This design was run with a modified .lib file in place of the original IHP SG13G2 PDK's. Gate delays, capacitances and power were changed (see the excerpt below), so these are not the results of the original IHP SG13G2. The PDK's .lef, .gds and wire RC files are unchanged.

[config.mk]
export PLATFORM = ihp-sg13g2
export DESIGN_NAME = lcd_hd44780_ctrl
export DESIGN_NICKNAME = d
export VERILOG_FILES = /design/src/rtl/lcd_hd44780_ctrl.sv
export SDC_FILE = /design/constraint.sdc
export NUM_CORES = 1
export LEC_CHECK = 0
export BUFFER_PORTS_ARGS = -buffer_cell sg13g2_buf_2
export CORE_ASPECT_RATIO = 2
export CORE_MARGIN = 20
export CORE_UTILIZATION = 45
export CTS_CLUSTER_DIAMETER = 150
export DETAILED_ROUTE_END_ITERATION = 16
export LIB_FILES = /design/modified/sg13g2_stdcell_typ_1p20V_25C.lib
export PLACE_DENSITY_LB_ADDON = 0.1
export SYNTH_ARGS = -nofsm -noshare
export SYNTH_HDL_FRONTEND = slang
export SYNTH_SLANG_ARGS = --single-unit
[constraint.sdc]
create_clock -name i_clk -period 1.5 [get_ports i_clk]
set_input_delay 0.225 -clock i_clk [delete_from_list [all_inputs] [get_ports i_clk]]
set_output_delay 0.225 -clock i_clk [all_outputs]
set_load 0.01 [all_outputs]
[src/rtl/lcd_hd44780_ctrl.sv]
// -----------------------------------------------------------------------------
// lcd_hd44780_ctrl
//
// Timing engine for an HD44780-compatible character LCD. It drives the bus
// phases of each write: RS/DATA setup, EN pulse, hold, and the controller's
// execution wait. After reset it runs the power-on init sequence
// (0x38, 0x0C, 0x01, 0x06) without help from software. When init is complete,
// it accepts instruction or data bytes through a valid/ready handshake.
//
// Parameters (all counts in clk cycles, each >= 1):
//   T_PWR    power-on wait before the first init command
//   T_SETUP  RS/DATA valid before EN rises
//   T_PULSE  EN high width
//   T_HOLD   RS/DATA held after EN falls
//   T_CMD    execution wait after a normal command or data write
//   T_CLR    execution wait after clear/home (RS=0, data 0x01..0x03)
//
// Ports:
//   i_clk, i_reset   clock; synchronous active-high reset
//   i_cmd_vld        request valid
//   i_cmd_rs         0 = instruction, 1 = data
//   i_cmd_data       byte to send
//   o_cmd_rdy        high only while idle; a request is taken on vld & rdy
//   o_init_done      init sequence complete; sticky until reset
//   o_lcd_on         LCD power/backlight enable
//   o_lcd_en         LCD EN strobe
//   o_lcd_rs         LCD RS
//   o_lcd_rw         LCD R/W; tied to write
//   o_lcd_data       LCD DB7..DB0
//   o_io_lcd         packed status word: [31]=ON [10]=EN [9]=RS [8]=RW [7:0]=DATA
// -----------------------------------------------------------------------------
module lcd_hd44780_ctrl #(
  parameter int T_PWR   = 750000,
  parameter int T_SETUP = 2,
  parameter int T_PULSE = 12,
  parameter int T_HOLD  = 2,
  parameter int T_CMD   = 2000,
  parameter int T_CLR   = 82000
) (
  input  logic        i_clk,
  input  logic        i_reset,
  input  logic        i_cmd_vld,
  input  logic        i_cmd_rs,
  input  logic [7:0]  i_cmd_data,
  output logic        o_cmd_rdy,
  output logic        o_init_done,
  output logic        o_lcd_on,
  output logic        o_lcd_en,
  output logic        o_lcd_rs,
  output logic        o_lcd_rw,
  output logic [7:0]  o_lcd_data,
  output logic [31:0] o_io_lcd
);

  // The counter only ever holds (parameter - 1), so clog2 of the largest
  // parameter is enough.
  localparam int MAX_A = (T_PWR   > T_CLR)   ? T_PWR   : T_CLR;
  localparam int MAX_B = (T_SETUP > T_PULSE) ? T_SETUP : T_PULSE;
  localparam int MAX_C = (T_HOLD  > T_CMD)   ? T_HOLD  : T_CMD;
  localparam int MAX_D = (MAX_A   > MAX_B)   ? MAX_A   : MAX_B;
  localparam int MAX_P = (MAX_D   > MAX_C)   ? MAX_D   : MAX_C;
  localparam int CW    = (MAX_P > 1) ? $clog2(MAX_P) : 1;

  localparam logic [CW-1:0] C_PWR   = CW'(T_PWR - 1);
  localparam logic [CW-1:0] C_SETUP = CW'(T_SETUP - 1);
  localparam logic [CW-1:0] C_PULSE = CW'(T_PULSE - 1);
  localparam logic [CW-1:0] C_HOLD  = CW'(T_HOLD - 1);
  localparam logic [CW-1:0] C_CMD   = CW'(T_CMD - 1);
  localparam logic [CW-1:0] C_CLR   = CW'(T_CLR - 1);

  typedef enum logic [2:0] {
    PWR_WAIT = 3'd0,
    LOAD     = 3'd1,
    SETUP    = 3'd2,
    PULSE    = 3'd3,
    HOLD     = 3'd4,
    WAIT     = 3'd5,
    IDLE     = 3'd6
  } state_t;

  state_t        state_q, state_d;
  logic [CW-1:0] cnt_q, cnt_d;
  logic [1:0]    init_idx_q, init_idx_d;
  logic          init_done_q, init_done_d;
  logic          on_q, on_d;
  logic          en_q, en_d;
  logic          rs_q, rs_d;
  logic [7:0]    data_q, data_d;
  logic          rdy_q, rdy_d;

  logic          long_wait;
  logic [7:0]    init_byte;

  // Clear and home instructions need the long execution wait.
  assign long_wait = !rs_q && ((data_q == 8'h01) || (data_q == 8'h02) ||
                               (data_q == 8'h03));

  // Power-on init ROM: function set 8-bit/2-line, display on,
  // clear, entry mode increment.
  always_comb begin
    init_byte = 8'h38;
    case (init_idx_q)
      2'd0: init_byte = 8'h38;
      2'd1: init_byte = 8'h0C;
      2'd2: init_byte = 8'h01;
      2'd3: init_byte = 8'h06;
      default: init_byte = 8'h38;
    endcase
  end

  always_comb begin
    state_d     = state_q;
    cnt_d       = cnt_q;
    init_idx_d  = init_idx_q;
    init_done_d = init_done_q;
    on_d        = 1'b1;
    en_d        = en_q;
    rs_d        = rs_q;
    data_d      = data_q;
    rdy_d       = rdy_q;

    case (state_q)
      PWR_WAIT: begin
        if (cnt_q == '0) state_d = LOAD;
        else             cnt_d   = cnt_q - CW'(1);
      end

      LOAD: begin
        rs_d    = 1'b0;
        data_d  = init_byte;
        cnt_d   = C_SETUP;
        state_d = SETUP;
      end

      SETUP: begin
        if (cnt_q == '0) begin
          en_d    = 1'b1;
          cnt_d   = C_PULSE;
          state_d = PULSE;
        end else begin
          cnt_d = cnt_q - CW'(1);
        end
      end

      PULSE: begin
        if (cnt_q == '0) begin
          en_d    = 1'b0;
          cnt_d   = C_HOLD;
          state_d = HOLD;
        end else begin
          cnt_d = cnt_q - CW'(1);
        end
      end

      HOLD: begin
        if (cnt_q == '0) begin
          cnt_d   = long_wait ? C_CLR : C_CMD;
          state_d = WAIT;
        end else begin
          cnt_d = cnt_q - CW'(1);
        end
      end

      WAIT: begin
        if (cnt_q == '0) begin
          // During init, go on to the next ROM entry until the fourth entry is done.
          if (!init_done_q && (init_idx_q != 2'd3)) begin
            init_idx_d = init_idx_q + 2'd1;
            state_d    = LOAD;
          end else begin
            init_done_d = 1'b1;
            rdy_d       = 1'b1;
            state_d     = IDLE;
          end
        end else begin
          cnt_d = cnt_q - CW'(1);
        end
      end

      IDLE: begin
        if (i_cmd_vld && rdy_q) begin
          rs_d    = i_cmd_rs;
          data_d  = i_cmd_data;
          rdy_d   = 1'b0;
          cnt_d   = C_SETUP;
          state_d = SETUP;
        end
      end

      default: begin
        state_d = PWR_WAIT;
        cnt_d   = C_PWR;
        en_d    = 1'b0;
        rdy_d   = 1'b0;
      end
    endcase
  end

  always_ff @(posedge i_clk) begin
    if (i_reset) begin
      state_q     <= PWR_WAIT;
      cnt_q       <= C_PWR;
      init_idx_q  <= 2'd0;
      init_done_q <= 1'b0;
      on_q        <= 1'b0;
      en_q        <= 1'b0;
      rs_q        <= 1'b0;
      data_q      <= 8'h00;
      rdy_q       <= 1'b0;
    end else begin
      state_q     <= state_d;
      cnt_q       <= cnt_d;
      init_idx_q  <= init_idx_d;
      init_done_q <= init_done_d;
      on_q        <= on_d;
      en_q        <= en_d;
      rs_q        <= rs_d;
      data_q      <= data_d;
      rdy_q       <= rdy_d;
    end
  end

  assign o_cmd_rdy   = rdy_q;
  assign o_init_done = init_done_q;
  assign o_lcd_on    = on_q;
  assign o_lcd_en    = en_q;
  assign o_lcd_rs    = rs_q;
  assign o_lcd_rw    = 1'b0;
  assign o_lcd_data  = data_q;
  assign o_io_lcd    = {on_q, 20'b0, en_q, rs_q, 1'b0, data_q};

endmodule

[ihp-sg13g2_excerpts/config.mk]
# From ihp-sg13g2/config.mk (excerpt)
# The design's config.mk overrides what is set with ?=.
export DONT_USE_CELLS += \
sg13g2_lgcp_1 \
sg13g2_sighold \
sg13g2_slgcp_1 \
sg13g2_dfrbp_2
export IO_PLACER_V ?= Metal2
export IO_PLACER_H ?= Metal3
export CORE_MARGIN ?= 17.5
export PLACE_DENSITY ?= 0.65
export MIN_ROUTING_LAYER    ?= Metal2
export MAX_ROUTING_LAYER    ?= Metal5
[ihp-sg13g2_excerpts/tech.lef]
# From ihp-sg13g2/lef/sg13g2_tech.lef (excerpt)
LAYER Metal1
  TYPE ROUTING ;
  DIRECTION HORIZONTAL ;
  PITCH 0.42 ;
  WIDTH 0.16 ;
END Metal1
LAYER Metal2
  TYPE ROUTING ;
  DIRECTION VERTICAL ;
  PITCH 0.48 ;
  WIDTH 0.20 ;
END Metal2
LAYER Metal3
  TYPE ROUTING ;
  DIRECTION HORIZONTAL ;
  PITCH 0.42 ;
  WIDTH 0.20 ;
END Metal3
LAYER Metal4
  TYPE ROUTING ;
  DIRECTION VERTICAL ;
  PITCH 0.48 ;
  WIDTH 0.20 ;
END Metal4
LAYER Metal5
  TYPE ROUTING ;
  DIRECTION HORIZONTAL ;
  PITCH 0.42 ;
  WIDTH 0.20 ;
END Metal5
# From ihp-sg13g2/lef/sg13g2_stdcell.lef (excerpt)
SITE CoreSite
  CLASS CORE ;
  SIZE 0.48 BY 3.78 ;
END CoreSite
[ihp-sg13g2_excerpts/setRC.tcl]
# From ihp-sg13g2/setRC.tcl (excerpt)
# kohm/um and pF/um, for estimates until the routed wires are extracted.
set_layer_rc -layer Metal2 -resistance 2.53519E-03 -capacitance 1.69121E-04
set_layer_rc -layer Metal3 -resistance 1.54329E-03 -capacitance 1.82832E-04
set_layer_rc -layer Metal4 -resistance 6.31424E-04 -capacitance 1.66454E-04
set_layer_rc -layer Metal5 -resistance 6.84051E-04 -capacitance 8.57431E-05
set_wire_rc -signal -resistance 2.07259E-03 -capacitance 1.73072E-04
set_wire_rc -clock -resistance 2.48603E-03 -capacitance 1.44812E-04
[ihp-sg13g2_excerpts/modified/cells.lib]
/* Modified .lib (not the original IHP SG13G2 values) */
/* Excerpt of the modified library that the flow read. Cells: for some kinds of gate, the type with
   the most total area after synthesis of run 1. Some cells of the worst setup path after layout of
   run 1 are included. Some of that path's arcs have their delay table, with only the index points
   near the path's slews and loads. Of an arc's conditions, only those that set its delay on the
   path are kept. The other tables are samples, cut to their first index points. Other cells,
   attributes and tables are omitted. */
/* /design/modified/sg13g2_stdcell_typ_1p20V_25C.lib (modified) */
library (sg13g2_stdcell_typ_1p20V_25C) {
  delay_model : table_lookup;
  capacitive_load_unit (1,pf);
  leakage_power_unit : "1pW";
  time_unit : "1ns";
  voltage_unit : "1V";
  nom_voltage : 1.2;
  power_lut_template (POWER_7x7ds1) {
    variable_1 : input_transition_time;
    variable_2 : total_output_net_capacitance;
  }
  lu_table_template (TIMING_DELAY_7x7ds1) {
    variable_1 : input_net_transition;
    variable_2 : total_output_net_capacitance;
  }
  power_lut_template (passive_POWER_7x1ds1) {
    variable_1 : input_transition_time;
  }
  cell (sg13g2_a21o_1) {
    area : 12.7008;
    pin (X) {
      direction : "output";
      function : "((A1*A2)+B1)";
      timing () {
        related_pin : "A2";
        timing_sense : positive_unate;
        timing_type : combinational;
        when : "!B1";
        cell_fall (TIMING_DELAY_7x7ds1) {
          index_1 ("0.0186, 0.0966, 0.174");
          index_2 ("0.001, 0.0234");
          values ( \
            "0.0593263, 0.0973695", \
            "0.0777644, 0.116196", \
            "0.0905963, 0.12984" \
          );
        }
      }
    }
    pin (A1) {
      direction : "input";
      capacitance : 0.00266323;
    }
    pin (A2) {
      direction : "input";
      capacitance : 0.00275119;
    }
    pin (B1) {
      direction : "input";
      capacitance : 0.002579;
    }
  }
  cell (sg13g2_a21oi_1) {
    area : 9.072;
    cell_leakage_power : 136.228;
    pin (Y) {
      direction : "output";
      function : "!((A1*A2)+B1)";
      internal_power () {
        related_pin : "B1";
        rise_power (POWER_7x7ds1) {
          index_1 ("0.0186, 0.0966, 0.174");
          index_2 ("0.001, 0.0234, 0.039");
          values ( \
            "0.00227092, 0.00272402, 0.00268222", \
            "0.00221073, 0.00247201, 0.00252065", \
            "0.00236667, 0.00239449, 0.00245475" \
          );
        }
      }
    }
    pin (A1) {
      direction : "input";
      capacitance : 0.00295364;
    }
    pin (A2) {
      direction : "input";
      capacitance : 0.0029885;
    }
    pin (B1) {
      direction : "input";
      capacitance : 0.00282072;
    }
  }
  cell (sg13g2_and2_1) {
    area : 9.072;
    cell_leakage_power : 104.584;
    pin (X) {
      direction : "output";
      function : "(A*B)";
    }
    pin (A) {
      direction : "input";
      capacitance : 0.00282224;
    }
    pin (B) {
      direction : "input";
      capacitance : 0.00281509;
    }
  }
  cell (sg13g2_and4_1) {
    area : 14.5152;
    pin (X) {
      direction : "output";
      function : "(A*B*C*D)";
      timing () {
        related_pin : "A";
        timing_sense : positive_unate;
        timing_type : combinational;
        cell_rise (TIMING_DELAY_7x7ds1) {
          index_1 ("0.0966, 0.174");
          index_2 ("0.0234, 0.039");
          values ( \
            "0.138722, 0.166469", \
            "0.154266, 0.182198" \
          );
        }
      }
    }
    pin (A) {
      direction : "input";
      capacitance : 0.00263044;
    }
    pin (B) {
      direction : "input";
      capacitance : 0.00277033;
    }
    pin (C) {
      direction : "input";
      capacitance : 0.00276522;
    }
    pin (D) {
      direction : "input";
      capacitance : 0.00277406;
    }
  }
  cell (sg13g2_buf_1) {
    area : 7.2576;
    cell_leakage_power : 107.007;
    pin (X) {
      direction : "output";
      function : "A";
      timing () {
        related_pin : "A";
        timing_sense : positive_unate;
        timing_type : combinational;
        cell_rise (TIMING_DELAY_7x7ds1) {
          index_1 ("0.0186, 0.0966, 0.174, 0.3294");
          index_2 ("0.001, 0.0234, 0.039");
          values ( \
            "0.0402577, 0.0934052, 0.128702", \
            "0.0672092, 0.120875, 0.156229", \
            "0.0840683, 0.138331, 0.173618", \
            "0.107655, 0.16419, 0.199411" \
          );
        }
      }
      internal_power () {
        related_pin : "A";
        rise_power (POWER_7x7ds1) {
          index_1 ("0.0186, 0.0966");
          index_2 ("0.001, 0.0234");
          values ( \
            "0.00760018, 0.00814548", \
            "0.00723926, 0.00768622" \
          );
        }
      }
    }
    pin (A) {
      direction : "input";
      capacitance : 0.0026708;
    }
  }
  cell (sg13g2_dfrbpq_1) {
    area : 48.9888;
    cell_leakage_power : 362.466;
    pin (Q) {
      direction : "output";
      function : "IQ";
      timing () {
        related_pin : "CLK";
        timing_sense : non_unate;
        timing_type : rising_edge;
        cell_fall (TIMING_DELAY_7x7ds1) {
          index_1 ("0.0186, 0.0966, 0.174");
          index_2 ("0.001, 0.0234");
          values ( \
            "0.0802282, 0.108741", \
            "0.0997849, 0.128364", \
            "0.112932, 0.141496" \
          );
        }
      }
    }
    pin (CLK) {
      direction : "input";
      capacitance : 0.00315744;
      internal_power () {
        rise_power (passive_POWER_7x1ds1) {
          index_1 ("0.0186, 0.0966, 0.174");
          values ( \
            "0.0140294, 0.0135388, 0.0135724" \
          );
        }
      }
    }
    pin (D) {
      direction : "input";
      capacitance : 0.00161837;
    }
    pin (RESET_B) {
      direction : "input";
      capacitance : 0.00579879;
    }
    ff (IQ,IQN) {
      clear : "RESET_B'";
      clocked_on : "CLK";
      next_state : "D";
    }
  }
  cell (sg13g2_inv_1) {
    area : 5.4432;
    cell_leakage_power : 69.3035;
    pin (Y) {
      direction : "output";
      function : "!(A)";
      timing () {
        related_pin : "A";
        timing_sense : negative_unate;
        timing_type : combinational;
        cell_rise (TIMING_DELAY_7x7ds1) {
          index_1 ("0.0186, 0.0966, 0.174");
          index_2 ("0.001, 0.0234");
          values ( \
            "0.01748, 0.0721624", \
            "0.0338584, 0.108272", \
            "0.0420404, 0.136876" \
          );
        }
      }
    }
    pin (A) {
      direction : "input";
      capacitance : 0.0031542;
    }
  }
  cell (sg13g2_mux2_1) {
    area : 18.144;
    cell_leakage_power : 165.047;
    pin (X) {
      direction : "output";
      function : "(!S*A0)+(S*A1)";
      timing () {
        related_pin : "A0";
        timing_sense : positive_unate;
        timing_type : combinational;
        cell_rise (TIMING_DELAY_7x7ds1) {
          index_1 ("0.0186, 0.0966");
          index_2 ("0.001, 0.0234, 0.039");
          values ( \
            "0.0676534, 0.128128, 0.16614", \
            "0.0980647, 0.158824, 0.196918" \
          );
        }
      }
    }
    pin (A0) {
      direction : "input";
      capacitance : 0.00333666;
    }
    pin (A1) {
      direction : "input";
      capacitance : 0.00346153;
    }
    pin (S) {
      direction : "input";
      capacitance : 0.00606037;
    }
  }
  cell (sg13g2_nand2_1) {
    area : 7.2576;
    cell_leakage_power : 97.4947;
    pin (Y) {
      direction : "output";
      function : "!(A*B)";
    }
    pin (A) {
      direction : "input";
      capacitance : 0.00291479;
    }
    pin (B) {
      direction : "input";
      capacitance : 0.0030079;
    }
  }
  cell (sg13g2_nand2b_1) {
    area : 9.072;
    pin (Y) {
      direction : "output";
      function : "!(!A_N*B)";
      timing () {
        related_pin : "B";
        timing_sense : negative_unate;
        timing_type : combinational;
        cell_fall (TIMING_DELAY_7x7ds1) {
          index_1 ("0.0186, 0.0966");
          index_2 ("0.001, 0.0234");
          values ( \
            "0.0283915, 0.0993795", \
            "0.0458768, 0.125974" \
          );
        }
      }
    }
    pin (A_N) {
      direction : "input";
      capacitance : 0.0022646;
    }
    pin (B) {
      direction : "input";
      capacitance : 0.00305562;
    }
  }
  cell (sg13g2_nor2_1) {
    area : 7.2576;
    cell_leakage_power : 64.6803;
    pin (Y) {
      direction : "output";
      function : "!(A+B)";
    }
    pin (A) {
      direction : "input";
      capacitance : 0.00258458;
    }
    pin (B) {
      direction : "input";
      capacitance : 0.0024812;
    }
  }
  cell (sg13g2_nor4_1) {
    area : 10.8864;
    pin (Y) {
      direction : "output";
      function : "!(A+B+C+D)";
      timing () {
        related_pin : "D";
        timing_sense : negative_unate;
        timing_type : combinational;
        cell_rise (TIMING_DELAY_7x7ds1) {
          index_1 ("0.0186, 0.0966, 0.174");
          index_2 ("0.001, 0.0234, 0.039");
          values ( \
            "0.0399181, 0.190783, 0.293492", \
            "0.0536146, 0.20505, 0.308238", \
            "0.0642527, 0.220227, 0.323328" \
          );
        }
      }
    }
    pin (A) {
      direction : "input";
      capacitance : 0.00253874;
    }
    pin (B) {
      direction : "input";
      capacitance : 0.00255255;
    }
    pin (C) {
      direction : "input";
      capacitance : 0.00252648;
    }
    pin (D) {
      direction : "input";
      capacitance : 0.0024077;
    }
  }
  cell (sg13g2_o21ai_1) {
    area : 9.072;
    cell_leakage_power : 154.501;
    pin (Y) {
      direction : "output";
      function : "!((A1+A2)*B1)";
      timing () {
        related_pin : "A2";
        timing_sense : negative_unate;
        timing_type : combinational;
        cell_fall (TIMING_DELAY_7x7ds1) {
          index_1 ("0.0966, 0.174");
          index_2 ("0.001, 0.0234, 0.039");
          values ( \
            "0.058186, 0.156929, 0.217394", \
            "0.0700023, 0.183816, 0.247147" \
          );
        }
      }
    }
    pin (A1) {
      direction : "input";
      capacitance : 0.00384357;
    }
    pin (A2) {
      direction : "input";
      capacitance : 0.00380828;
    }
    pin (B1) {
      direction : "input";
      capacitance : 0.00365898;
    }
  }
  cell (sg13g2_or2_1) {
    area : 9.072;
    cell_leakage_power : 116.044;
    pin (X) {
      direction : "output";
      function : "(A+B)";
      timing () {
        related_pin : "A";
        timing_sense : positive_unate;
        timing_type : combinational;
        cell_rise (TIMING_DELAY_7x7ds1) {
          index_1 ("0.0186, 0.0966");
          index_2 ("0.001, 0.0234");
          values ( \
            "0.0479117, 0.10399", \
            "0.0795008, 0.136024" \
          );
        }
      }
    }
    pin (A) {
      direction : "input";
      capacitance : 0.00254281;
    }
    pin (B) {
      direction : "input";
      capacitance : 0.00236603;
    }
  }
  cell (sg13g2_tiehi) {
    area : 7.2576;
    cell_leakage_power : 34.259;
    pin (L_HI) {
      direction : "output";
      function : "1";
    }
  }
  cell (sg13g2_xor2_1) {
    area : 14.5152;
    cell_leakage_power : 116.435;
    pin (X) {
      direction : "output";
      function : "(A^B)";
      timing () {
        related_pin : "A";
        timing_sense : non_unate;
        timing_type : combinational;
        cell_rise (TIMING_DELAY_7x7ds1) {
          index_1 ("0.0186, 0.0966");
          index_2 ("0.001, 0.0234");
          values ( \
            "0.0352357, 0.1144", \
            "0.0524038, 0.13426" \
          );
        }
      }
    }
    pin (A) {
      direction : "input";
      capacitance : 0.0053431;
    }
    pin (B) {
      direction : "input";
      capacitance : 0.00477612;
    }
  }
}
The following results are with the modified .lib, not the original.
Word-level counts from Yosys, hierarchy flattened:

Cells that the tools add are included.

* output and inout bits: 46
* bits of input ports: 12
* bits in registers: 38
* logic and storage cells: 84

* equal/unequal tests: 21
* muxes and demuxes: 28
* bitwise gates (word level): 3
* add/sub/neg operators: 2
* reductions and logical operators: 21

Operators by type and width (number)
* $pmux W20 S6: 1
* $mux W20: 5
* $pmux W8 S4: 1
* $mux W3: 7
* $pmux W3 S7: 1
* $logic_not A20 Y1: 1
* $sub A20 B1 Y20 const B: 1
* $ne A2 B2 Y1 const B: 9
* $mux W17: 1
* $eq A8 B2 Y1 const B: 2
* $pmux W8 S2: 1
* $reduce_or A5 Y1: 2
* $eq A3 B3 Y1 const B: 3
* $reduce_and A3 Y1: 3
* $eq A8 B1 Y1 const B: 1
* $mux W8: 1
* $mux W1: 7
* $eq A3 B2 Y1 const B: 2
* $pmux W1 S3: 2
* $reduce_and A6 Y1: 1
* $eq A2 B2 Y1 const B: 2
* $reduce_and A2 Y1: 2
* $reduce_and A4 Y1: 1
* $eq A3 B1 Y1 const B: 1
* 11 further kinds: 17

Depth between registers and ports, before layout:

Gate-level depths: netlist of run 1.

* depth after elaboration: 7
* gate-level depth with buffers: 7
* depth with buffers taken out: 6

Least setup slack after synthesis of run 1:

OpenSTA, ideal clock, no wires.

* kind: reg-to-reg
* start: register cnt_q[14]
* end: register cnt_q[0]
* stages on the path, launching flop included: 8
* slack: 0.721 ns
* setup time: 0.060 ns
* period minus slack after synthesis: 0.779 ns
* arrival time: 0.719 ns
* buffers on the path: 1
* cell sequence: dfrbpq_1 or4_1 nor3_2 nand4_1 nand2_2 buf_8 nand2b_1 a21o_1

* word-level cells in the longest chain between the ends: 3

Ends and longest elaborated chain
* start: declaration: RTL line 82 `logic [CW-1:0] cnt_q, cnt_d;`
* start signal: assignment: RTL line 212 `cnt_q <= cnt_d;`
* $logic_not A20 Y1 *
* $mux W20, or another cell as far along: RTL line 136 `if (cnt_q == '0) begin`
* $pmux W20 S6 / $reduce_and A2 Y1 (equally long branches)

Mark *: on every way between the ends. The rest lies on a longest branch, timed or not.
A chain may end at the register's enable or synchronous reset.

Final worst setup path of run 1:

* start: register cnt_q[2]
* end: register cnt_q[19]

* word-level cells in the longest chain between the ends: 3

Ends and longest elaborated chain (RTL line)
* $sub A20 B1 Y20 / $logic_not A20 Y1 (equally long branches)
* $mux W20, or another cell as far along: 136
* $pmux W20 S6 / $reduce_and A2 Y1 (equally long branches)

Several ways; a longest one is shown, not always the timed one. The select of a mux whose other input is x is not followed.

Use of the excerpt's cells after synthesis of run 1:

Cells by type
* dfrbpq_1: number 38, total area 1861.6 µm²
* a21oi_1: number 35, total area 317.5 µm²
* buf_1: number 41, total area 297.6 µm²
* o21ai_1: number 30, total area 272.2 µm²
* nand2_1: number 27, total area 196.0 µm²
* nor2_1: number 25, total area 181.4 µm²
* nor4_1: number 9, total area 98.0 µm²
* and2_1: number 9, total area 81.6 µm²
* a21o_1: number 6, total area 76.2 µm²
* inv_1: number 12, total area 65.3 µm²
* nand2b_1: number 5, total area 45.4 µm²
* or2_1: number 5, total area 45.4 µm²
* mux2_1: number 1, total area 18.1 µm²
* and4_1: number 1, total area 14.5 µm²
* xor2_1: number 1, total area 14.5 µm²
* tiehi: number 1, total area 7.3 µm²
* other types (16): number 71, total area 774.6 µm²
* total: number 317, total area 4367.1 µm²

Slew, load and delay along the final worst setup path of run 1:

With extracted wires. A load is pins plus wire; the timer also models wire resistance, so a delay can differ from the table's value at that load.

* kind: reg-to-reg
* launch clock arrival: 0.1834 ns

Arc by arc
* dfrbpq_1: pins CLK->Q, edge in and out rise->fall, wire delay to the input 0.0000 ns, input slew 0.0335 ns, load capacitance 0.0225 pF, cell delay 0.1111 ns, output arrival 0.2945 ns
* nor4_2: pins B->Y, edge in and out fall->rise, wire delay to the input 0.0004 ns, input slew 0.0398 ns, load capacitance 0.0183 pF, cell delay 0.1214 ns, output arrival 0.4163 ns
* and4_1: pins A->X, edge in and out rise->rise, wire delay to the input 0.0003 ns, input slew 0.1148 ns, load capacitance 0.0256 pF, cell delay 0.1460 ns, output arrival 0.5627 ns
* buf_1: pins A->X, edge in and out rise->rise, wire delay to the input 0.0004 ns, input slew 0.0743 ns, load capacitance 0.0350 pF, cell delay 0.1388 ns, output arrival 0.7018 ns
* buf_1: pins A->X, edge in and out rise->rise, wire delay to the input 0.0007 ns, input slew 0.1199 ns, load capacitance 0.0136 pF, cell delay 0.1025 ns, output arrival 0.8050 ns
* nand2b_1: pins B->Y, edge in and out rise->fall, wire delay to the input 0.0001 ns, input slew 0.0529 ns, load capacitance 0.0143 pF, cell delay 0.0806 ns, output arrival 0.8857 ns
* nor4_1: pins D->Y, edge in and out fall->rise, wire delay to the input 0.0002 ns, input slew 0.0715 ns, load capacitance 0.0088 pF, cell delay 0.1017 ns, output arrival 0.9876 ns
* o21ai_1: pins A2->Y, edge in and out rise->fall, wire delay to the input 0.0001 ns, input slew 0.1134 ns, load capacitance 0.0067 pF, cell delay 0.0865 ns, output arrival 1.0742 ns
* a21o_1: pins A2->X, edge in and out fall->fall, wire delay to the input 0.0001 ns, input slew 0.0598 ns, load capacitance 0.0031 pF, cell delay 0.0727 ns, output arrival 1.1470 ns

* arrival time: 1.1470 ns
* data required time: 1.6294 ns
* slack: 0.4824 ns

The following results are with the modified .lib, not the original.
==> out/results.env, run 1 <==
PORT_BUFFERS=35
DETAILROUTE.WIRELENGTH.METAL4_UM=623
MAXIMUM_CAPACITANCE_VIOLATIONS=0
WORSTSETUPPATHTYPE='register to register'
ROUTE.ANTENNA.REMAINING_NETS=0
YOSYSTOPAREACELL='sg13g2_dfrbpq_1'
H-TREE-DEPTH=3
CELLLEAKAGEPOWER_nW=187
IO-PIN-COUNT=58
FILL_CELLS=569
WORST-ENDPOINT-ARRIVAL_PS=1150
CRITICAL_PATH.MAX_STAGE_DELAY_PS=150
MAX-VDD-IR-DROP_uV=5060
SYNTH.FF_LATCH_COUNT=38
DP_WIRELENGTH_MM=8.24
DETAILED_PLACE.AREA_UM2=4890
CRIT_PATH_TOP_DELAY_CELL='sg13g2_and4_1'
TIMING.CLOCK.SKEW_PS=5.28
GRT_SETUP_UNREPAIRED='no'
ROUTE.VIAS.TOTAL=2416
SLEW_HR_PCT=87.9
SETUP_FAILING_EPS_FINAL=0
ANTENNA_FOUND_INITIAL=0
NUM_ANTENNA_CELLS=0
DIE_WIDTH_UM=110
CP_CELL_SEQUENCE='nor4_2 > and4_1 > buf_1 > buf_1 > nand2b_1 > nor4_1 > o21ai_1 > a21o_1'
GRTUSAGETOTAL_PCT=7.53
NNETSFINAL=406
GRT_OVERFLOW=0
SYNTH_COMMON_CELLS='41 x sg13g2_buf_1, 38 x sg13g2_dfrbpq_1, 35 x sg13g2_a21oi_1'
CRITICAL_PATH.MOST_COMMON_CELL='sg13g2_buf_1'
YOSYS_WARNINGS=1
FINAL_CELL_AREA_UM2=5030
SYNTH.MOST_COMMON_CELL='sg13g2_buf_1'
CRITICAL_PATH.ENDPOINT_TYPE='register'
INITIAL_UTILIZATION_PCT=46.4
NUMBER_OF_TAP_CELLS_INSERTED=0
SYNTH.YOSYS.SEQ_AREA_SHARE_PCT=42.6
MIN-DELAY-PATH-CLASS='input pin to register'
MULTI_INPUT_GATE_AREA_UM2=2090
LAYOUT-AREA-OVERHEAD-VS-SYNTH_PCT=15.2
PLACEABLECOREAREA_UM2=9410
HOLDPATHSTAGES=3
FINALPOWER_mW=2.33
FINAL_PERIOD_MINUS_WORST_SETUP_SLACK_PS=1020
CTS.PATH.MAX_BUFFERS=2
CTS-BUFFERS-INSERTED=9
GRT_FIRST_PASS_WIRELENGTH_MM=15.5
WL_MM=10.1
GRT_PASS1_VIAS=2228
DRC=0
DR.FIRST_ITER.DRC_COUNT=213
CTSHOLDBUFFERS=0
PATH_MAX_FANOUT=7
SETUP_BUFFERS_AFTER_CTS=0
LAYOUT.AREA.SEQ_UM2=1860
CTS-ROOT-BUF='sg13g2_buf_4'
TIMING_WORST_SLEW_PIN_VALUE_PS=305
CELL_PWR_DENSITY_nW_PER_UM2=464
FMAXACHIEVABLE_MHz=983
DRIVE_GT1_SHARE_PCT=12.7
CTS.CLK_SLEW.WORST_PATHS_PS=30
SKEW_PAIR_LATE_INSERTION_DELAY_PS=190
TYPE_OF_ELEMENT_LAUNCHING_THE_CRITICAL_PATH='register'
VIASPERCELL=6.13
CHIPHEIGHT_UM=179
GP_CONGESTION=0.535
WL_METAL2_MM=5.81
DIE_AREA_UM2=19700
LAYOUT_WORST_PATH_CYCLE_SHARE_PCT=67.8
FINAL_MAX_SLEW_VIOL_COUNT=0
GRT_START_MAX_NET_PINS=9
YOSYS_TOP_CELL_AREA_SHARE_PCT=42.6
REPORT.FINAL.HOLD_VIOL_COUNT=0
WIRE_PER_INST_UM=25.6
FIRST_PASS_ITERS=4
DR.MAX_LAYER_USED='Metal5'
POSTSYNTH.TOPFLOPCELL='sg13g2_dfrbpq_1'
CTS_RESIZED=0
WORST_R2R_PATH_DEPTH=8
DISTINCT_CELLS_SYNTH=32
FIN_UTIL_PCT=53.5
CRIT_REQUIRED_PS=1630
NUMCLOCKSINKS=38
TRITONCTS_CLOCK_TREE='built'
SETUP-TNS-FINAL_PS=0
NUMBER_OF_MAX_FANOUT_VIOLATIONS_IN_THE_FINAL_REPORT=0
AVGSYNTHCELLAREA_UM2=13.8
SYNTH_CELLS=317
METAL3ROUTEDLENGTH_MM=3.65
YS_TOP_CELLS_BY_AREA='sg13g2_dfrbpq_1 43%, sg13g2_a21oi_1 7.3%, sg13g2_buf_1 6.8%'
ROWS=36
NETLIST_AREA_UM2=4370
OUTCOME='finished clean'
per-layer routing:
layer,up-vias,GRT usage (%)
Metal1,1205,-
Metal2,1118,23.0
Metal3,91,8.99
Metal4,2,0.252
Metal5,-,0
final timing paths:
check,startpoint,to,slack [ps]
max,cnt_q[2],cnt_q[19],480
min,i_cmd_rs,o_lcd_rs,160
max reg2reg,cnt_q[2],cnt_q[19],480
min reg2reg,o_cmd_rdy,o_cmd_rdy,170
worst max-delay path: cells and delay by family, from the launching register on:
kind,cells,cell delay (ps)
AO/OA/AOI/OAI,2,160
buffers and inverters,2,240
flip-flops,1,110
AND/OR/NAND/NOR,4,450
where the power goes:
| group | internal (mW) | total (mW) | switching [mW] |
|---|---|---|---|
| sequential | 1.69 | 1.70 | 0.00639 |
| clock | 0.299 | 0.555 | 0.256 |
| combinational | 0.0256 | 0.0778 | 0.0522 |
| total | 2.02 | 2.33 | 0.315 |
cell type report:
class | count | area share (%)
Multi-Input combinational cell | 221 | 41.5
Inverter | 12 | 1.30
Clock inverter | 2 | 0.216
Tie cell | 60 | 8.65
Timing Repair Buffer | 52 | 8.76
Sequential cell | 38 | 37.0
Clock buffer | 9 | 2.60
through the flow:
stage / std cells / setup WS (ps) / hold slack (ps)
floorplan: 375 / 721 / 144
detailed placement: 383 / 497 / 165
CTS: 394 / 486 / 146
global route: 394 / 359 / 141
global placement: 383 / 492 / 159
finish: 394 / 482 / 155
registers in the layout (all words and copies together) (netlist names):
signal / flops
o_lcd_rs: 1
init_idx_q: 2
cnt_q: 20
o_lcd_on: 1
o_lcd_data: 8
o_lcd_en: 1
o_init_done: 1
state_q: 3
o_cmd_rdy: 1
cell usage in the layout (no fill, tap or decap):
| cell | instances |
|---|---|
| sg13g2_nor4_1 | 9 |
| sg13g2_a21o_1 | 6 |
| sg13g2_or4_1 | 1 |
| sg13g2_nand3_1 | 19 |
| sg13g2_a22oi_1 | 3 |
| sg13g2_mux2_1 | 1 |
| sg13g2_xor2_1 | 1 |
| sg13g2_nor3_2 | 1 |
| sg13g2_nand2_1 | 27 |
| sg13g2_a221oi_1 | 5 |
| sg13g2_inv_1 | 14 |
| sg13g2_nand2b_1 | 5 |
| sg13g2_nor2b_1 | 5 |
| sg13g2_buf_4 | 9 |
| sg13g2_tielo | 22 |
| sg13g2_nor2_1 | 25 |
| sg13g2_tiehi | 38 |
| sg13g2_nand3b_1 | 3 |
| sg13g2_dfrbpq_1 | 38 |
| sg13g2_nand2_2 | 1 |
| sg13g2_a21oi_1 | 35 |
| sg13g2_buf_1 | 17 |
| sg13g2_nor3_1 | 16 |
| sg13g2_and2_1 | 9 |
| sg13g2_nor4_2 | 3 |
| sg13g2_nor2_2 | 1 |
| sg13g2_nand4_1 | 7 |
| sg13g2_and4_1 | 1 |
| sg13g2_and3_1 | 2 |
| sg13g2_o21ai_1 | 30 |
| sg13g2_or2_1 | 5 |
| sg13g2_buf_2 | 35 |
cell families (layout without fill, tap and decap cells):
kind of cell	count (synthesis)	count (layout)	share of synthesized area (%)
AOI/OAI and AO/OA	79	79	17.7
xor gates and xnor gates	1	1	0.332
buffers and inverters	56	75	9.26
DFF	38	38	42.6
muxes	1	1	0.415
other	2	60	0.332
and+or+nand+nor	140	140	29.4
Note: power is estimated with default switching activity, not from simulation.
==> run 2: changes to the inputs <==
- clock period: 1.5 -> 1 ns (I/O delays scaled with it)
The following results are with the modified .lib, not the original.
==> out/results.env, run 2 (same netlist as run 1, synthesis figures left out) <==
CELLLEAKAGEPOWER_nW=181  # -3.5%
ROUTE.ANTENNA.REMAINING_NETS=0  # unchanged
CTS-BUFFERS-INSERTED=9  # unchanged
MAX-VDD-IR-DROP_uV=5540  # +9.5%
MAXIMUM_CAPACITANCE_VIOLATIONS=0  # unchanged
TRITONCTS_CLOCK_TREE='built'
DIE_AREA_UM2=19700  # unchanged
CTS-ROOT-BUF='sg13g2_buf_4'
NUMBER_OF_MAX_FANOUT_VIOLATIONS_IN_THE_FINAL_REPORT=0  # unchanged
FILL_CELLS=601  # +5.6%
PORT_BUFFERS=35  # unchanged
PRE_CTS_SETUP_SLACK_PS=71.8  # -426 ps
PLACEABLECOREAREA_UM2=9410  # unchanged
SWITCHING_POWER_mW=0.473  # +50%
NUM_ANTENNA_CELLS=0  # unchanged
ANTENNA_FOUND_INITIAL=0  # unchanged
GLOBAL_ROUTE.PEAK_USAGE_LAYER='Metal2'
LARGEST_REGISTER_FFS=20  # unchanged
WORST_R2R_PATH_DEPTH=8  # unchanged
POWER.SHARE.SWITCHING_PCT=13.5  # +0.020 points
TIMING.CLOCK.SKEW_PS=5.58  # +0.305 ps
R2R-START='cnt_q[10]'
CELL_PWR_DENSITY_nW_PER_UM2=682  # +47%
METAL2_USAGE_PCT=23.6  # +0.53 points
SEQPWRFRAC_PCT=72.8  # about the same
OUTCOME='finished clean'
ROWS=36  # unchanged
DRC=0  # unchanged
NUMCLOCKSINKS=38  # unchanged
ROUTE.VIAS.TOTAL=2387  # -1.2%
DETAILROUTE.WIRELENGTH.METAL4_UM=599  # -3.9%
NUMBER_OF_TAP_CELLS_INSERTED=0  # unchanged
DRIVE_GT1_SHARE_PCT=13.1  # +0.36 points
HOLDPATHSTAGES=3  # unchanged
PWR-SHARE-COMB_PCT=3.4  # about the same
P_CLK_SHARE_PCT=23.8  # about the same
CRITICAL_PATH.ENDPOINT_TYPE='register'
TYPE_OF_ELEMENT_LAUNCHING_THE_CRITICAL_PATH='register'
VIASPERCELL=5.88  # -4.1%
H-TREE-DEPTH=3  # unchanged
SETUP_WS_PS=95.2  # -387 ps
METAL3ROUTEDLENGTH_MM=3.66  # +0.19%
MIN-DELAY-PATH-CLASS='input pin to register'
CHIPHEIGHT_UM=179  # unchanged
GRT_START_MAX_NET_PINS=9  # unchanged
LAYOUT_WORST_PATH_CYCLE_SHARE_PCT=90.5  # +23 points
DIE_WIDTH_UM=110  # unchanged
IO-PIN-COUNT=58  # unchanged
SKEW_PAIR_LATE_INSERTION_DELAY_PS=190  # about the same
INITIAL_UTILIZATION_PCT=46.4  # unchanged
CRITPATHCAPTURE='cnt_q[10]'
WORST-ENDPOINT-ARRIVAL_PS=1030  # -120 ps
CRITICAL_PATH.STARTPOINT='cnt_q[10]'
WL_METAL2_MM=5.91  # +1.7%
WORSTSETUPPATHTYPE='register to register'
CTS.PATH.MAX_BUFFERS=2  # unchanged
DP_WIRELENGTH_MM=8.39  # +1.7%
LAYOUT-AREA-OVERHEAD-VS-SYNTH_PCT=17.7
SETUP_FAILING_EPS_FINAL=0  # unchanged
MAX_FLOP_REGISTER='cnt_q'
REGTOREGENDPOINT='cnt_q[10]'
GRT_PASS1_VIAS=2318  # +4.0%
FMAXACHIEVABLE_MHz=1110  # +12%
GRTUSAGETOTAL_PCT=7.65  # +0.13 points
GRT_FIRST_PASS_WIRELENGTH_MM=15.9  # +2.0%
CTSHOLDBUFFERS=0  # unchanged
GRTUSAGEMETAL3_PCT=9.04  # +0.054 points
FIRST_PASS_ITERS=4  # unchanged
INTERNAL-POWER_mW=3.03  # +50%
GRT_OVERFLOW=0  # unchanged
WIRE_PER_INST_UM=25.0  # -2.3%
NNETSFINAL=418  # +3.0%
GRT_SETUP_UNREPAIRED='no'
TIMING_WORST_SLEW_PIN_VALUE_PS=243  # -61.7 ps
WL_MM=10.2  # +0.72%
FINAL_MAX_SLEW_VIOL_COUNT=0  # unchanged
LAYOUT.CELLS.MOST_COMMON_LIST='38 x sg13g2_dfrbpq_1, 38 x sg13g2_tiehi, 37 x sg13g2_buf_2'
SLEW_HR_PCT=90.3  # +2.5 points
FINAL_PERIOD_MINUS_WORST_SETUP_SLACK_PS=905  # -113 ps
GRT_UTIL_METAL4_PCT=0.252  # unchanged
GP_CONGESTION=0.538  # +0.65%
FINALPOWER_mW=3.50  # +50%
DR.FIRST_ITER.DRC_COUNT=199  # -6.6%
CRIT_REQUIRED_PS=1130  # -500 ps
SETUP-TNS-FINAL_PS=0  # unchanged
REPORT.FINAL.HOLD_VIOL_COUNT=0  # unchanged
CTS.CLK_SLEW.WORST_PATHS_PS=40  # about the same
SETUP.REG_TO_REG.WORST_SLACK_PS=100  # -390 ps
PATH_MAX_FANOUT=6  # -1
## run 2: worst min-delay path by stage
stage	startpoint	endpoint	slack (ps)
2_1_floorplan	cnt_q[15]	cnt_q[15]	140
3_3_place_gp	o_cmd_rdy	o_cmd_rdy	160
3_5_place_dp	o_cmd_rdy	o_cmd_rdy	160
4_1_cts	i_cmd_rs	o_lcd_rs	70
5_1_grt	i_cmd_data[6]	o_lcd_data[6]	60
6_report	i_cmd_data[6]	o_lcd_data[6]	80
## run 2: cell type report
type	count	area (um^2)	area share, %
clock buffers	9	131	2.54
clock inverters	2	10.9	0.212
inverters	12	65.3	1.27
multi-input cells	221	2090	40.6
flip-flops and latches	38	1860	36.2
tie cells	60	435	8.47
repair buffers	64	548	10.7
## run 2: critical path: stages, from the launching register on
cell and delay (ps):
sg13g2_dfrbpq_1 110, sg13g2_nor4_2 120, sg13g2_nand4_1 90, sg13g2_buf_2 90, sg13g2_nor4_1 80, sg13g2_buf_1 140, sg13g2_nor3_1 40, sg13g2_o21ai_1 120
sg13g2_a221oi_1 50
## run 2: metrics by stage
step	cells	hold WS (ps)	util, %	instance area [um^2]
global placement	394	160	53.0	4990
floorplan	375	144	-	4790
CTS	405	69.2	54.5	5130
finish	406	83.0	54.6	5140
detailed placement	394	162	53.0	4990
global route	406	64.4	54.6	5140
## run 2: repair_timing
item,4_1_cts,5_1_grt
resized for setup,0,0
setup buffers,0,1
setup endpoints to repair,0,2
## run 2: power groups by stage
stage	combinational [mW]	clock [mW]	sequential (mW)
floorplan	0.0893	0	2.57
global route	0.136	0.923	2.55
CTS	0.110	0.855	2.55
detailed placement	0.110	0	2.58
global placement	0.109	0	2.58
finish	0.119	0.832	2.55
## run 2: routing by layer
metal | up-vias | share of wire, %
Metal5 | - | 0
Metal4 | 0 | 5.9
Metal3 | 60 | 36
Metal2 | 1093 | 58
Metal1 | 1234 | -
==> run 3: changes to the inputs <==
- BUFFER_PORTS_ARGS: -buffer_cell sg13g2_buf_2 -> -buffer_cell sg13g2_buf_4
The following results are with the modified .lib, not the original.
==> out/results.env, run 3 (same netlist as run 1, synthesis figures left out) <==
GRT_OVERFLOW=0  # unchanged
TIMING.CLOCK.SKEW_PS=3.30  # -2.28 ps
WORST_R2R_PATH_DEPTH=7  # -1
DIE_AREA_UM2=19700  # unchanged
GRT_PASS1_VIAS=2272  # -2.0%
TIMING_WORST_SLEW_PIN_VALUE_PS=226  # -16.8 ps
FINAL_PERIOD_MINUS_WORST_SETUP_SLACK_PS=929  # +24.3 ps
OUTCOME='finished clean'
WHS_PS=71.9  # -11.1 ps
GRTUSAGETOTAL_PCT=7.58  # -0.074 points
HOLDCRITSTARTPOINT='i_reset'
SETUP_FAILING_EPS_FINAL=0  # unchanged
LAYOUT.CELLS.MOST_COMMON_LIST='45 x sg13g2_buf_4, 38 x sg13g2_dfrbpq_1, 38 x sg13g2_tiehi'
CRIT_REQUIRED_PS=1130  # about the same
GRT_FIRST_PASS_WIRELENGTH_MM=15.7  # -1.3%
ANTENNA_FOUND_INITIAL=0  # unchanged
GRT_SETUP_UNREPAIRED='no'
WORST-ENDPOINT-ARRIVAL_PS=1060  # +30 ps
R2R-START='cnt_q[2]'
TRITONCTS_CLOCK_TREE='built'
IO-PIN-COUNT=58  # unchanged
SKEW_PAIR_LATE_INSERTION_DELAY_PS=190  # about the same
SLEW_HR_PCT=91.0  # +0.67 points
CELLLEAKAGEPOWER_nW=179  # -1.2%
GP_CONGESTION=0.534  # -0.78%
DETAILROUTE.WIRELENGTH.METAL4_MM=1.12  # +86%
NUMBER_OF_MAX_FANOUT_VIOLATIONS_IN_THE_FINAL_REPORT=0  # unchanged
CRITICAL_PATH.ENDPOINT_TYPE='register'
VIASPERCELL=6.01  # +2.2%
CTS-BUFFERS-INSERTED=9  # unchanged
REPORT.FINAL.HOLD_VIOL_COUNT=0  # unchanged
NUM_ANTENNA_CELLS=0  # unchanged
INITIAL_UTILIZATION_PCT=46.4  # unchanged
METAL3ROUTEDLENGTH_MM=3.60  # -1.5%
ROUTE.ANTENNA.REMAINING_NETS=0  # unchanged
LAYOUT-AREA-OVERHEAD-VS-SYNTH_PCT=21.9
CTSHOLDBUFFERS=0  # unchanged
SETUP-TNS-FINAL_PS=0  # unchanged
H-TREE-DEPTH=3  # unchanged
FINAL_MAX_SLEW_VIOL_COUNT=0  # unchanged
PORT_BUFFERS=35  # unchanged
MAX-VDD-IR-DROP_uV=6660  # +20%
MOSTFREQUENTLAYOUTCELL='sg13g2_buf_4'
CAPTURE_ENDPOINT_OF_THE_WORST_HOLD_PATH='cnt_q[6]'
WORSTSETUPPATHTYPE='register to register'
HOLDPATHSTAGES=2  # -1
CHIPHEIGHT_UM=179  # unchanged
NUMBER_OF_TAP_CELLS_INSERTED=0  # unchanged
CTS-ROOT-BUF='sg13g2_buf_4'
DP_WIRELENGTH_MM=8.55  # +2.0%
MAX_FLOP_REGISTER='cnt_q'
CELL_PWR_DENSITY_nW_PER_UM2=660  # -3.1%
CTS.CLK_SLEW.WORST_PATHS_PS=40  # about the same
WL_MM=10.2  # +0.31%
PATH_MAX_FANOUT=6  # unchanged
LAYOUT_WORST_PATH_CYCLE_SHARE_PCT=92.9  # +2.4 points
ROWS=36  # unchanged
FMAXACHIEVABLE_MHz=1080  # -2.6%
CTS.PATH.MAX_BUFFERS=2  # unchanged
NUMCLOCKSINKS=38  # unchanged
PLACEABLECOREAREA_UM2=9410  # unchanged
DR.FIRST_ITER.DRC_COUNT=277  # +39%
LARGEST_REGISTER_FFS=20  # unchanged
WIRE_PER_INST_UM=25.1  # +0.31%
NNETSFINAL=418  # unchanged
FIRST_PASS_ITERS=4  # unchanged
GRT_START_MAX_NET_PINS=9  # unchanged
WL_METAL2_MM=5.48  # -7.3%
REGTOREGENDPOINT='cnt_q[9]'
DIE_WIDTH_UM=110  # unchanged
TYPE_OF_ELEMENT_LAUNCHING_THE_CRITICAL_PATH='register'
DRIVE_GT1_SHARE_PCT=13.5  # +0.49 points
SETUP.REG_TO_REG.WORST_SLACK_PS=70  # -20 ps
ROUTE.VIAS.TOTAL=2440  # +2.2%
DRC=0  # unchanged
MIN-DELAY-PATH-CLASS='input pin to register'
MAXIMUM_CAPACITANCE_VIOLATIONS=0  # unchanged
==> run 3: timing repair <==
item,4_1_cts,5_1_grt
endpoints found under the setup margin,0,3
setup buffers,0,1
hold endpoints to repair,0,0
resized for setup,0,1
==> run 3: final cells by class <==
cell class,instances,area [um^2]
Clock buffer,9,131
Inverter,12,65.3
Clock inverter,2,10.9
Fill cell,593,4080
Timing Repair Buffer,64,733
Sequential cell,38,1860
Tie cell,60,435
Multi-Input combinational cell,221,2090
==> run 3: power breakdown <==
part / switching [mW] / total [mW] / internal, mW
Clock: 0.381 / 0.829 / 0.448
Combinational: 0.0766 / 0.134 / 0.0577
Sequential: 0.00994 / 2.55 / 2.54
Total: 0.467 / 3.52 / 3.05
==> run 3: worst max-delay path by stage <==
stage	depth (start not counted)	from	to
6_report	7	cnt_q[2]	cnt_q[9]
5_1_grt	7	cnt_q[2]	cnt_q[9]
4_1_cts	7	cnt_q[2]	cnt_q[9]
3_5_place_dp	7	cnt_q[2]	cnt_q[9]
3_3_place_gp	7	cnt_q[6]	cnt_q[9]
2_1_floorplan	7	cnt_q[14]	cnt_q[0]
==> run 3: worst max-delay path, cell delays in order, from the launching register on <==
cell,delay [ps]
sg13g2_dfrbpq_1,110
sg13g2_nor4_2,120
sg13g2_nand4_1,170
sg13g2_o21ai_1,120
sg13g2_buf_1,140
sg13g2_a21oi_1,40
sg13g2_o21ai_1,120
sg13g2_a21oi_1,50
==> run 3: stage by stage <==
step	power, mW	utilization (%)	area, um^2	std cells	worst slack (ps)
6_report	3.52	56.6	5320	406	70.9
2_1_floorplan	2.66	-	4790	375	221
5_1_grt	3.61	56.6	5320	406	11.1
4_1_cts	3.53	56.5	5310	405	62.0
3_5_place_dp	2.70	55.0	5170	394	71.1
3_3_place_gp	2.70	55.0	5170	394	62.7
==> run 3: routing by layer <==
metal | global-route usage, % | part of all wire (%)
Metal5 | 0 | 0
Metal4 | 0.604 | 11
Metal3 | 8.97 | 35
Metal2 | 23.0 | 54
